**src/rtl/amx_pkg.sv**
```systemverilog
// amx_pkg: shared types and constants for the amx byte-stream framer.
//   AMX_SYNC_BYTE   default frame start marker
//   amx_byte_t      one stream byte
//   amx_rx_state_t  receive FSM state encoding
//   amx_len_legal   payload length legality helper
package amx_pkg;

    localparam logic [7:0] AMX_SYNC_BYTE = 8'hA5;

    typedef logic [7:0] amx_byte_t;

    typedef enum logic [2:0] {
        ST_IDLE    = 3'd0,
        ST_LEN     = 3'd1,
        ST_PAYLOAD = 3'd2,
        ST_CHK     = 3'd3,
        ST_DROP    = 3'd4
    } amx_rx_state_t;

    // A length is legal when it is non-zero and not above the configured maximum.
    function automatic logic amx_len_legal(input amx_byte_t len, input int max_len);
        return (len != 8'd0) && (int'(len) <= max_len);
    endfunction

endpackage

```
**src/rtl/amx_spec_fifo.sv**
```systemverilog
// amx_spec_fifo: FIFO with a speculative write pointer.
// Bytes are written at the speculative pointer; they become visible to the
// reader only when `commit` copies the speculative pointer into the commit
// pointer. `rollback` discards uncommitted bytes.
// Ports:
//   clk, rst_n      clock, async active-low reset
//   spec_start      restart speculation at the commit pointer
//   wr_en, wr_data  speculative write
//   commit          publish speculative bytes
//   rollback        discard speculative bytes
//   rd_en           pop head when rd_valid
//   rd_data         FWFT head byte (0 when empty)
//   rd_valid        committed data available
//   free_cnt        DEPTH minus committed occupancy
module amx_spec_fifo
    import amx_pkg::*;
#(
    parameter int DEPTH = 16
) (
    input  logic                     clk,
    input  logic                     rst_n,
    input  logic                     spec_start,
    input  logic                     wr_en,
    input  amx_byte_t                wr_data,
    input  logic                     commit,
    input  logic                     rollback,
    input  logic                     rd_en,
    output amx_byte_t                rd_data,
    output logic                     rd_valid,
    output logic [$clog2(DEPTH):0]   free_cnt
);

    localparam int AW = $clog2(DEPTH);
    localparam logic [AW:0] PTR_ONE = {{AW{1'b0}}, 1'b1};
    localparam logic [AW:0] DEPTH_W = (AW + 1)'(DEPTH);

    logic [AW:0] rd_ptr_q, rd_ptr_d;
    logic [AW:0] cm_ptr_q, cm_ptr_d;
    logic [AW:0] sp_ptr_q, sp_ptr_d;
    amx_byte_t   mem_q [DEPTH];

    // Pointers carry one extra wrap bit, so plain subtraction gives occupancy.
    assign rd_valid = (cm_ptr_q != rd_ptr_q);
    assign free_cnt = DEPTH_W - (cm_ptr_q - rd_ptr_q);
    assign rd_data  = rd_valid ? mem_q[rd_ptr_q[AW-1:0]] : 8'h00;

    // Next-state pointer arithmetic.
    always_comb begin
        rd_ptr_d = rd_ptr_q;
        cm_ptr_d = cm_ptr_q;
        sp_ptr_d = sp_ptr_q;
        if (rd_en && rd_valid) begin
            rd_ptr_d = rd_ptr_q + PTR_ONE;
        end else begin
            rd_ptr_d = rd_ptr_q;
        end
        if (spec_start || rollback) begin
            sp_ptr_d = cm_ptr_q;
        end else if (wr_en) begin
            sp_ptr_d = sp_ptr_q + PTR_ONE;
        end else begin
            sp_ptr_d = sp_ptr_q;
        end
        if (commit) begin
            cm_ptr_d = sp_ptr_q;
        end else begin
            cm_ptr_d = cm_ptr_q;
        end
    end

    // Pointer registers.
    always_ff @(posedge clk or negedge rst_n) begin
        if (!rst_n) begin
            rd_ptr_q <= '0;
            cm_ptr_q <= '0;
            sp_ptr_q <= '0;
        end else begin
            rd_ptr_q <= rd_ptr_d;
            cm_ptr_q <= cm_ptr_d;
            sp_ptr_q <= sp_ptr_d;
        end
    end

    // Storage array; contents need no reset because reads are masked when empty.
    always_ff @(posedge clk) begin
        if (wr_en) begin
            mem_q[sp_ptr_q[AW-1:0]] <= wr_data;
        end
    end

endmodule

```
**src/rtl/amx_frame_rx.sv**
```systemverilog
// amx_frame_rx: finds SYNC/LEN/payload/CHK frames in a strobed byte stream,
// verifies the XOR checksum and commits good payloads to a speculative FIFO.
// Ports:
//   clk, rst_n            clock, async active-low reset
//   in_byte, in_stb       input byte stream, one byte per strobed cycle
//   out_data, out_valid   FWFT committed data
//   out_ready             consumer pop
//   frame_good/bad/drop   one-cycle outcome pulses
//   busy                  receiver is inside a frame
module amx_frame_rx
    import amx_pkg::*;
#(
    parameter logic [7:0] SYNC_BYTE = AMX_SYNC_BYTE,
    parameter int         MAX_LEN   = 8,
    parameter int         DEPTH     = 16
) (
    input  logic      clk,
    input  logic      rst_n,
    input  amx_byte_t in_byte,
    input  logic      in_stb,
    output amx_byte_t out_data,
    output logic      out_valid,
    input  logic      out_ready,
    output logic      frame_good,
    output logic      frame_bad,
    output logic      frame_drop,
    output logic      busy
);

    localparam int AW = $clog2(DEPTH);

    amx_rx_state_t state_q, state_d;
    amx_byte_t     cnt_q, cnt_d;
    amx_byte_t     acc_q, acc_d;
    logic          good_q, good_d;
    logic          bad_q, bad_d;
    logic          drop_q, drop_d;
    logic          busy_q;

    logic          spec_start_s;
    logic          wr_en_s;
    logic          commit_s;
    logic          rollback_s;
    logic [AW:0]   free_cnt_s;

    amx_spec_fifo #(.DEPTH(DEPTH)) u_fifo (
        .clk        (clk),
        .rst_n      (rst_n),
        .spec_start (spec_start_s),
        .wr_en      (wr_en_s),
        .wr_data    (in_byte),
        .commit     (commit_s),
        .rollback   (rollback_s),
        .rd_en      (out_ready),
        .rd_data    (out_data),
        .rd_valid   (out_valid),
        .free_cnt   (free_cnt_s)
    );

    // Frame parser: every transition is gated by in_stb, so gaps simply hold.
    always_comb begin
        state_d      = state_q;
        cnt_d        = cnt_q;
        acc_d        = acc_q;
        good_d       = 1'b0;
        bad_d        = 1'b0;
        drop_d       = 1'b0;
        spec_start_s = 1'b0;
        wr_en_s      = 1'b0;
        commit_s     = 1'b0;
        rollback_s   = 1'b0;
        if (in_stb) begin
            case (state_q)
                ST_IDLE: begin
                    if (in_byte == SYNC_BYTE) begin
                        state_d = ST_LEN;
                    end else begin
                        state_d = ST_IDLE;
                    end
                end
                ST_LEN: begin
                    if (!amx_len_legal(in_byte, MAX_LEN)) begin
                        bad_d   = 1'b1;
                        state_d = ST_IDLE;
                    end else if (int'(free_cnt_s) < int'(in_byte)) begin
                        // Skip payload plus checksum byte.
                        cnt_d   = in_byte + 8'd1;
                        state_d = ST_DROP;
                    end else begin
                        acc_d        = in_byte;
                        cnt_d        = in_byte;
                        spec_start_s = 1'b1;
                        state_d      = ST_PAYLOAD;
                    end
                end
                ST_PAYLOAD: begin
                    wr_en_s = 1'b1;
                    acc_d   = acc_q ^ in_byte;
                    cnt_d   = cnt_q - 8'd1;
                    if (cnt_q == 8'd1) begin
                        state_d = ST_CHK;
                    end else begin
                        state_d = ST_PAYLOAD;
                    end
                end
                ST_CHK: begin
                    if ((acc_q ^ in_byte) == 8'd0) begin
                        commit_s = 1'b1;
                        good_d   = 1'b1;
                    end else begin
                        rollback_s = 1'b1;
                        bad_d      = 1'b1;
                    end
                    state_d = ST_IDLE;
                end
                ST_DROP: begin
                    cnt_d = cnt_q - 8'd1;
                    if (cnt_q == 8'd1) begin
                        drop_d  = 1'b1;
                        state_d = ST_IDLE;
                    end else begin
                        state_d = ST_DROP;
                    end
                end
                default: begin
                    state_d = ST_IDLE;
                end
            endcase
        end else begin
            state_d = state_q;
        end
    end

    // FSM state, counters and registered status outputs.
    always_ff @(posedge clk or negedge rst_n) begin
        if (!rst_n) begin
            state_q <= ST_IDLE;
            cnt_q   <= 8'd0;
            acc_q   <= 8'd0;
            good_q  <= 1'b0;
            bad_q   <= 1'b0;
            drop_q  <= 1'b0;
            busy_q  <= 1'b0;
        end else begin
            state_q <= state_d;
            cnt_q   <= cnt_d;
            acc_q   <= acc_d;
            good_q  <= good_d;
            bad_q   <= bad_d;
            drop_q  <= drop_d;
            busy_q  <= (state_d != ST_IDLE);
        end
    end

    assign frame_good = good_q;
    assign frame_bad  = bad_q;
    assign frame_drop = drop_q;
    assign busy       = busy_q;

endmodule

```
**config.mk**
```make
export PLATFORM = ihp-sg13g2
export DESIGN_NAME = amx_frame_rx
export DESIGN_NICKNAME = d
export VERILOG_FILES = /design/src/rtl/amx_pkg.sv /design/src/rtl/amx_spec_fifo.sv /design/src/rtl/amx_frame_rx.sv
export SDC_FILE = /design/constraint.sdc
export NUM_CORES = 1
export LEC_CHECK = 0
export BUFFER_PORTS_ARGS = -buffer_cell sg13g2_buf_4
export CAP_MARGIN = 20
export CORE_UTILIZATION = 44
export CTS_CLUSTER_SIZE = 6
export DETAILED_ROUTE_END_ITERATION = 10
export GPL_ROUTABILITY_DRIVEN = 1
export SYNTH_ARGS = -nofsm -noshare
export SYNTH_HDL_FRONTEND = slang
export SYNTH_SLANG_ARGS = --single-unit
```
**constraint.sdc**
```tcl
create_clock -name clk -period 1.7 [get_ports clk]
set_input_delay 0.34 -clock clk [delete_from_list [all_inputs] [get_ports clk]]
set_output_delay 0.34 -clock clk [all_outputs]
set_load 0.01 [all_outputs]
```
==> results of run 1 <==
==> flip-flops by register name (all words and copies together) (netlist names) <==
name	flops
u_fifo.mem_q	128
acc_q	8
cnt_q	8
u_fifo.cm_ptr_q	5
u_fifo.rd_ptr_q	5
u_fifo.sp_ptr_q	5
state_q	3
busy	1
frame_bad	1
frame_drop	1
frame_good	1
==> metal layers <==
| metal | track usage [%] | vias to the layer above | share of wire [%] |
|---|---|---|---|
| Metal4 | 0.108 | 0 | 2.6 |
| Metal2 | 20.2 | 2757 | 53 |
| Metal1 | - | 3005 | - |
| Metal5 | 0 | - | 0 |
| Metal3 | 13.3 | 116 | 45 |
==> worst register-to-register path, stage by stage, from the launching register on <==
cell      delay, ns
dfrbpq_2       0.22
buf_8          0.09
nand2b_2       0.05
a221oi_1       0.20
buf_2          0.15
nor2_2         0.04
xnor2_1        0.17
a21oi_2        0.11
a221oi_1       0.21
buf_4          0.18
buf_1          0.09
a21oi_2        0.05
==> where the power goes <==
group / internal (mW) / switching (mW)
clock network: 2.80 / 1.29
logic: 1.51 / 0.806
registers: 5.41 / 0.0680
==> timing repair <==
item | 4_1_cts | 5_1_grt
setup buffers | 6 | 11
resized for setup | 38 | 26
pin swaps | 3 | 12
endpoints found under the setup margin | 9 | 26
==> layout by cell type, fill, tap and decap left out, drive strengths merged <==
cell | netlist | routed
dfrbpq | 166 | 166
a21oi | 20 | 20
nor4 | 3 | 3
a221oi | 12 | 12
buf | 66 | 184
nand3b | 5 | 5
nand4 | 9 | 9
nor3 | 9 | 9
nand2b | 11 | 11
or4 | 2 | 2
xnor2 | 19 | 19
nand3 | 16 | 16
o21ai | 38 | 38
a21o | 3 | 3
xor2 | 7 | 7
and2 | 14 | 14
a22oi | 6 | 6
or2 | 7 | 7
mux2 | 119 | 119
or3 | 3 | 3
and3 | 2 | 2
nand2 | 34 | 34
nor2 | 36 | 36
inv | 21 | 27
nor2b | 23 | 23
mux4 | 40 | 40
tiehi | 1 | 128
==> through the flow <==
| step | std cells | total power, mW | setup WS [ns] | TNS, ns |
|---|---|---|---|---|
| after detailed placement | 872 | 7.46 | 0.0349 | 0 |
| after CTS | 933 | 11.9 | -0.106 | -0.687 |
| after global routing | 943 | 12.2 | -0.148 | -1.50 |
| after floorplan | 819 | 7.09 | 0.0704 | 0 |
| final | 943 | 11.9 | -0.0670 | -0.308 |
| after global placement | 872 | 7.43 | 0.0820 | 0 |
==> cell families after synthesis <==
| kind of cell | Yosys count |
|---|---|
| multiplexers | 159 |
| other | 1 |
| AO/OA/AOI/OAI | 79 |
| AND/OR/NAND/NOR | 174 |
| buffers and inverters | 87 |
| XOR/XNOR | 26 |
| flip-flops | 166 |
==> Yosys cell counts (all sizes together) (11+ instances only) <==
cell,count,share of area (%)
mux4,40,10
inv,21,0.75
xnor2,19,1.8
o21ai,38,2.3
mux2,119,14
and2,14,0.84
dfrbpq,166,53
a221oi,12,1.1
buf,66,4.0
nand2,34,1.6
nor2b,23,1.4
nand3,16,0.95
a21oi,20,1.2
nand2b,11,0.69
nor2,36,1.8
==> area by class of cell <==
type	count	share of cell area [%]
Clock buffer	49	8.00
Clock inverter	6	0.174
Inverter	21	0.618
Multi-Input combinational cell	438	34.7
Sequential cell	166	43.3
Tie cell	128	4.94
Timing Repair Buffer	135	8.27
==> worst paths after layout <==
path,start,endpoint,slack [ns],depth (start not counted)
min in group asynchronous,rst_n,cnt_q[1]$_DFFE_PN0P_,0.18,1
max in group asynchronous,rst_n,acc_q[0]$_DFFE_PN0P_,1.20,2
setup / recovery,u_fifo.rd_ptr_q[0]$_DFFE_PN0P_,out_data[0],-0.07,6
hold reg to reg,u_fifo.mem_q[4][1]$_DFFE_PP_,u_fifo.mem_q[4][1]$_DFFE_PP_,0.29,2
hold / removal,in_byte[7],acc_q[7]$_DFFE_PN0P_,0.15,3
setup reg to reg,u_fifo.rd_ptr_q[1]$_DFFE_PN0P_,u_fifo.sp_ptr_q[2]$_DFFE_PN0P_,0.02,11
==> impl_metrics.yaml, run 1 <==
timing:
  rsz0062_at_grt: "true"
  finalMaxSlewViolations: 0
  tightest_slew_ns: 0.366
  max_freq_ghz: 0.566
  setup_ws_ns: -0.0670
  clock_skew_ns: 0.0100
  hold_ws_ns: 0.152
  setup_viol: 8
  hold_viol: 0
  period_share_pct: 104
  drv_fanout: 1
  relSlewSlack_pct: 85.4
  finalCriticalPeriod_ns: 1.77
die:
  io_pins: 25
  rows: 48
  die_h_um: 221
  dieArea_um2: 49000
  core_um2: 33700
  initial_core_util_pct: 45.3
  dieWidth_um: 221
  taps: 0
critical_path:
  worstPathArrival_ns: 1.43
  path_max_fanout: 8
  crit_chain: "buf_8, buf_2, mux4_1, mux4_1, nor2b_2, buf_4"
  critPathKind: "reg -> out"
  critPathSlowestCell: "dfrbpq_2"
  cp.required_ns: 1.36
  path_common_cell: "mux4_1"
  path_buf_inv: 3
  start_kind: "flip-flop"
  cpPeakStageDelay_ns: 0.23
  end_kind: "output port"
  crit_family: "multiplexers"
synth:
  synth.area.mux_share_pct: 24.1
  ys_seq_elements: 166
  synth_comb_area_leader: "multiplexers"
  avgSynthCellArea_um2: 22.1
  ys_types: 35
  synth_cells: 692
  yosys.area_share.simple_pct: 10.1
  synth-compound-area-share_pct: 5.26
  synth_flop_cell: "dfrbpq_1"
  ys_warn_count: 1
  yosysSeqAreaShare_pct: 53.3
  synth_area_um2: 15300
  synth_xor_area_share_pct: 2.47
placement:
  port_buffers: 24
  dp_hpwl_mm: 22.3
  gp_congestion: 0.460
  dpl_cell_area_um2: 16700
cells_and_area:
  layout.nets: 951
  multiInputGateArea_um2: 6530
  area_growth_pct: 23.1
  utilization_pct: 55.8
  seq_area_um2: 8140
  drive_gt1_share_pct: 15.5
  diodes: 0
  nFillCells: 1721
  design_area_um2: 18800
clocking:
  ctsHoldBuffers: 0
  cts-root-buf: "buf_8"
  cts_tree: "done"
  path_clk_slew_ns: 0.03
  cts_inserted_buffers: 49
  cts_sinks: 166
  clock_path_buffers: 3
  htree_levels: 5
  clk_latency_ns: 0.38
global_routing:
  grt_pass1_vias: 6282
  grt_pass1_wl_mm: 45.6
  grt_remaining_overflow: 0
  grtUsageTotal_pct: 8.25
  antenna_found_initial: 0
  grt_max_degree: 17
pwr:
  irDropWorstVdd_mv: 16.8
  powerDensity_nw_per_um2: 632
  p_leak_nw: 1070
outcome:
  run_status: "complete, but fails checks"
  violations: "fanout limit, setup timing"
routing:
  metal2Wirelength_mm: 15.7
  drtAntennaViolNets: 0
  vias: 5878
  remaining_drc_errors: 0
  wl_per_cell_um: 31.6
  detail_route.vias_per_cell: 6.23
  wl_metal4_um: 780
  wirelength_mm: 29.8
  dr.pass1.iters: 4
  wl_metal3_mm: 13.3
  drt_iter0_drc: 319
hold_path:
  hp-class: "in -> reg"
run:
  max_cap_viol_count: 0
Power figures use the tool's default switching activity.
==> run 2, diff against run 1 <==
PLACE_DENSITY_LB_ADDON = 0.12   (was unset)
==> run 2 against run 1 <==
- combinational power decreased by 4%
- final cell count is 0.85% lower
- via count down 2.4%
- largest cell class unchanged
- core utilization shrank 0.50 points
- wire length down 3.0%
- fmax rose by 0.43%
- total power fell by 0.75%
- the run still ends with fanout limit, setup timing unresolved
- global-route usage fell by 0.22 points
- clock skew about the same
- non-clock buffer count is 8 lower
- die area is the same
- worst setup slack better by 0.0076 ns
==> impl_metrics.yaml, run 2 (synthesized netlist as in run 1, its figures left out) <==
timing:
  tightest_slew_ns: 0.334
  setup_ws_ns: -0.0594
  drv_fanout: 1
  period_share_pct: 103
  setup_viol: 19
  hold_ws_ns: 0.171
  max_freq_ghz: 0.568
  relSlewSlack_pct: 86.7
  finalMaxSlewViolations: 0
  hold_viol: 0
  finalCriticalPeriod_ns: 1.76
  rsz0062_at_grt: "true"
  clock_skew_ns: 0.0103
pwr:
  combPwrFrac_pct: 18.9
  p_switching_mw: 2.14
  irDropWorstVdd_mv: 9.35
  clkPwrFrac_pct: 34.7
  seq_power_share_pct: 46.4
  swShare_pct: 18.1
  p_leak_nw: 1070
  p_int_mw: 9.66
  power.total_mw: 11.8
  powerDensity_nw_per_um2: 633
critical_path:
  critPathKind: "reg -> out"
  critPathSlowestCell: "mux4_1"
  cpPeakStageDelay_ns: 0.26
  reg2reg_slack_ns: -0.02
  end_kind: "output port"
  path_max_fanout: 6
  worst-r2r-cell-count: 10
  r2r-start: "u_fifo.rd_ptr_q[0]$_DFFE_PN0P_"
  worstReg2RegEnd: "acc_q[2]$_DFFE_PN0P_"
  crit_chain: "buf_16, buf_16, mux4_1, mux4_1, nor2b_2, buf_4"
  cp.required_ns: 1.36
  worstPathArrival_ns: 1.42
  start_kind: "flip-flop"
global_routing:
  grt_pass1_vias: 6232
  grt_remaining_overflow: 0
  grtUsageTotal_pct: 8.03
  antenna_found_initial: 0
  grt_max_degree: 17
  grt_pass1_wl_mm: 44.3
clocking:
  clock_path_buffers: 3
  clk_latency_ns: 0.37
  cts-root-buf: "buf_8"
  path_clk_slew_ns: 0.03
  cts_inserted_buffers: 49
  htree_levels: 5
  cts_tree: "done"
  cts_sinks: 166
placement:
  port_buffers: 24
  gp_congestion: 0.481
  dp_hpwl_mm: 21.5
routing:
  dr.pass1.iters: 4
  detail_route.vias_per_cell: 6.14
  remaining_drc_errors: 0
  drt_iter0_drc: 259
  wl_per_cell_um: 30.9
  wirelength_mm: 28.9
  vias: 5737
  drtAntennaViolNets: 0
cells_and_area:
  drive_gt1_share_pct: 14.4
  diodes: 0
  area_growth_pct: 22.0
  largest_reg_flops: 128
  layout.nets: 943
  layout.cells.most_common_list: "dfrbpq_1 (161), tiehi (128), mux2_1 (119), buf_1 (67), mux4_1 (40)"
  mostFrequentLayoutCell: "dfrbpq_1"
outcome:
  run_status: "complete, but fails checks"
  violations: "fanout limit, setup timing"
die:
  io_pins: 25
  die_h_um: 221
  dieArea_um2: 49000
  taps: 0
  initial_core_util_pct: 45.3
  rows: 48
  core_um2: 33700
  dieWidth_um: 221
hold_path:
  hp-class: "in -> async"
run:
  max_cap_viol_count: 0
-- run 2: changes by cell type in the layout (fill, tap and decap cells not counted), moves of 3 or more --
cell / before / now
dfrbpq_2: 2 / 5
buf_1: 72 / 67
a21oi_2: 13 / 6
dfrbpq_1: 164 / 161
a21oi_1: 7 / 14
-- run 2: cell type report --
type | instances | area [um2]
clock inverter | 6 | 32.7
tie | 128 | 929
fill | 1763 | 15100
clock buffer | 49 | 1500
timing repair buffer | 127 | 1440
inverter | 21 | 116
multi-input combinational | 438 | 6470
sequential | 166 | 8140
-- run 2: worst max path at each step --
stage | start | endpoint | cells past startpoint
after global placement | u_fifo.cm_ptr_q[1]$_DFFE_PN0P_ | acc_q[7]$_DFFE_PN0P_ | 9
after floorplan | u_fifo.rd_ptr_q[0]$_DFFE_PN0P_ | out_data[0] | 5
after global routing | u_fifo.rd_ptr_q[0]$_DFFE_PN0P_ | out_data[2] | 6
after detailed placement | u_fifo.cm_ptr_q[1]$_DFFE_PN0P_ | acc_q[1]$_DFFE_PN0P_ | 9
final | u_fifo.rd_ptr_q[0]$_DFFE_PN0P_ | out_data[1] | 6
after CTS | u_fifo.rd_ptr_q[0]$_DFFE_PN0P_ | out_data[5] | 6
-- run 2: power by group through the flow --
| stage | clock [mW] | combinational (mW) | sequential, mW |
|---|---|---|---|
| finish | 4.09 | 2.22 | 5.48 |
| global route | 4.31 | 2.32 | 5.49 |
| CTS | 4.13 | 2.10 | 5.47 |
| detailed placement | 0 | 1.94 | 5.51 |
| global placement | 0 | 1.94 | 5.51 |
| floorplan | 0 | 1.61 | 5.48 |
-- run 2: timing repair --
action,CTS,global route
setup buffers,3,7
setup endpoints to repair,17,25
hold buffers,0,0
resized for setup,32,27
pin swaps,3,16
hold endpoints to repair,0,0
-- run 2: routing by layer --
layer / vias up / GRT usage, % / wire length [um]
Metal1: 2989 / - / -
Metal2: 2685 / 19.0 / 15300
Metal3: 61 / 13.6 / 13300
Metal4: 2 / 0 / 319
Metal5: - / 0 / 1
-- run 2: worst max-delay path: cells and delay by family, from the launching register on --
family | cells | cell delay (ns)
muxes | 2 | 0.47
buffers and inverters | 3 | 0.26
DFF | 1 | 0.22
and+or+nand+nor | 1 | 0.09
-- run 2: through the flow --
step | setup slack [ns] | instances | cell area (um2) | utilization, % | TNS (ns)
after floorplan | 0.0704 | 819 | 16200 | - | 0
after CTS | -0.0789 | 928 | 18400 | 54.6 | -0.587
after global routing | -0.137 | 935 | 18600 | 55.3 | -2.51
after detailed placement | -0.0127 | 870 | 16700 | 49.5 | -0.0193
after global placement | 0.0667 | 870 | 16700 | 49.5 | 0
final | -0.0594 | 935 | 18600 | 55.3 | -0.478
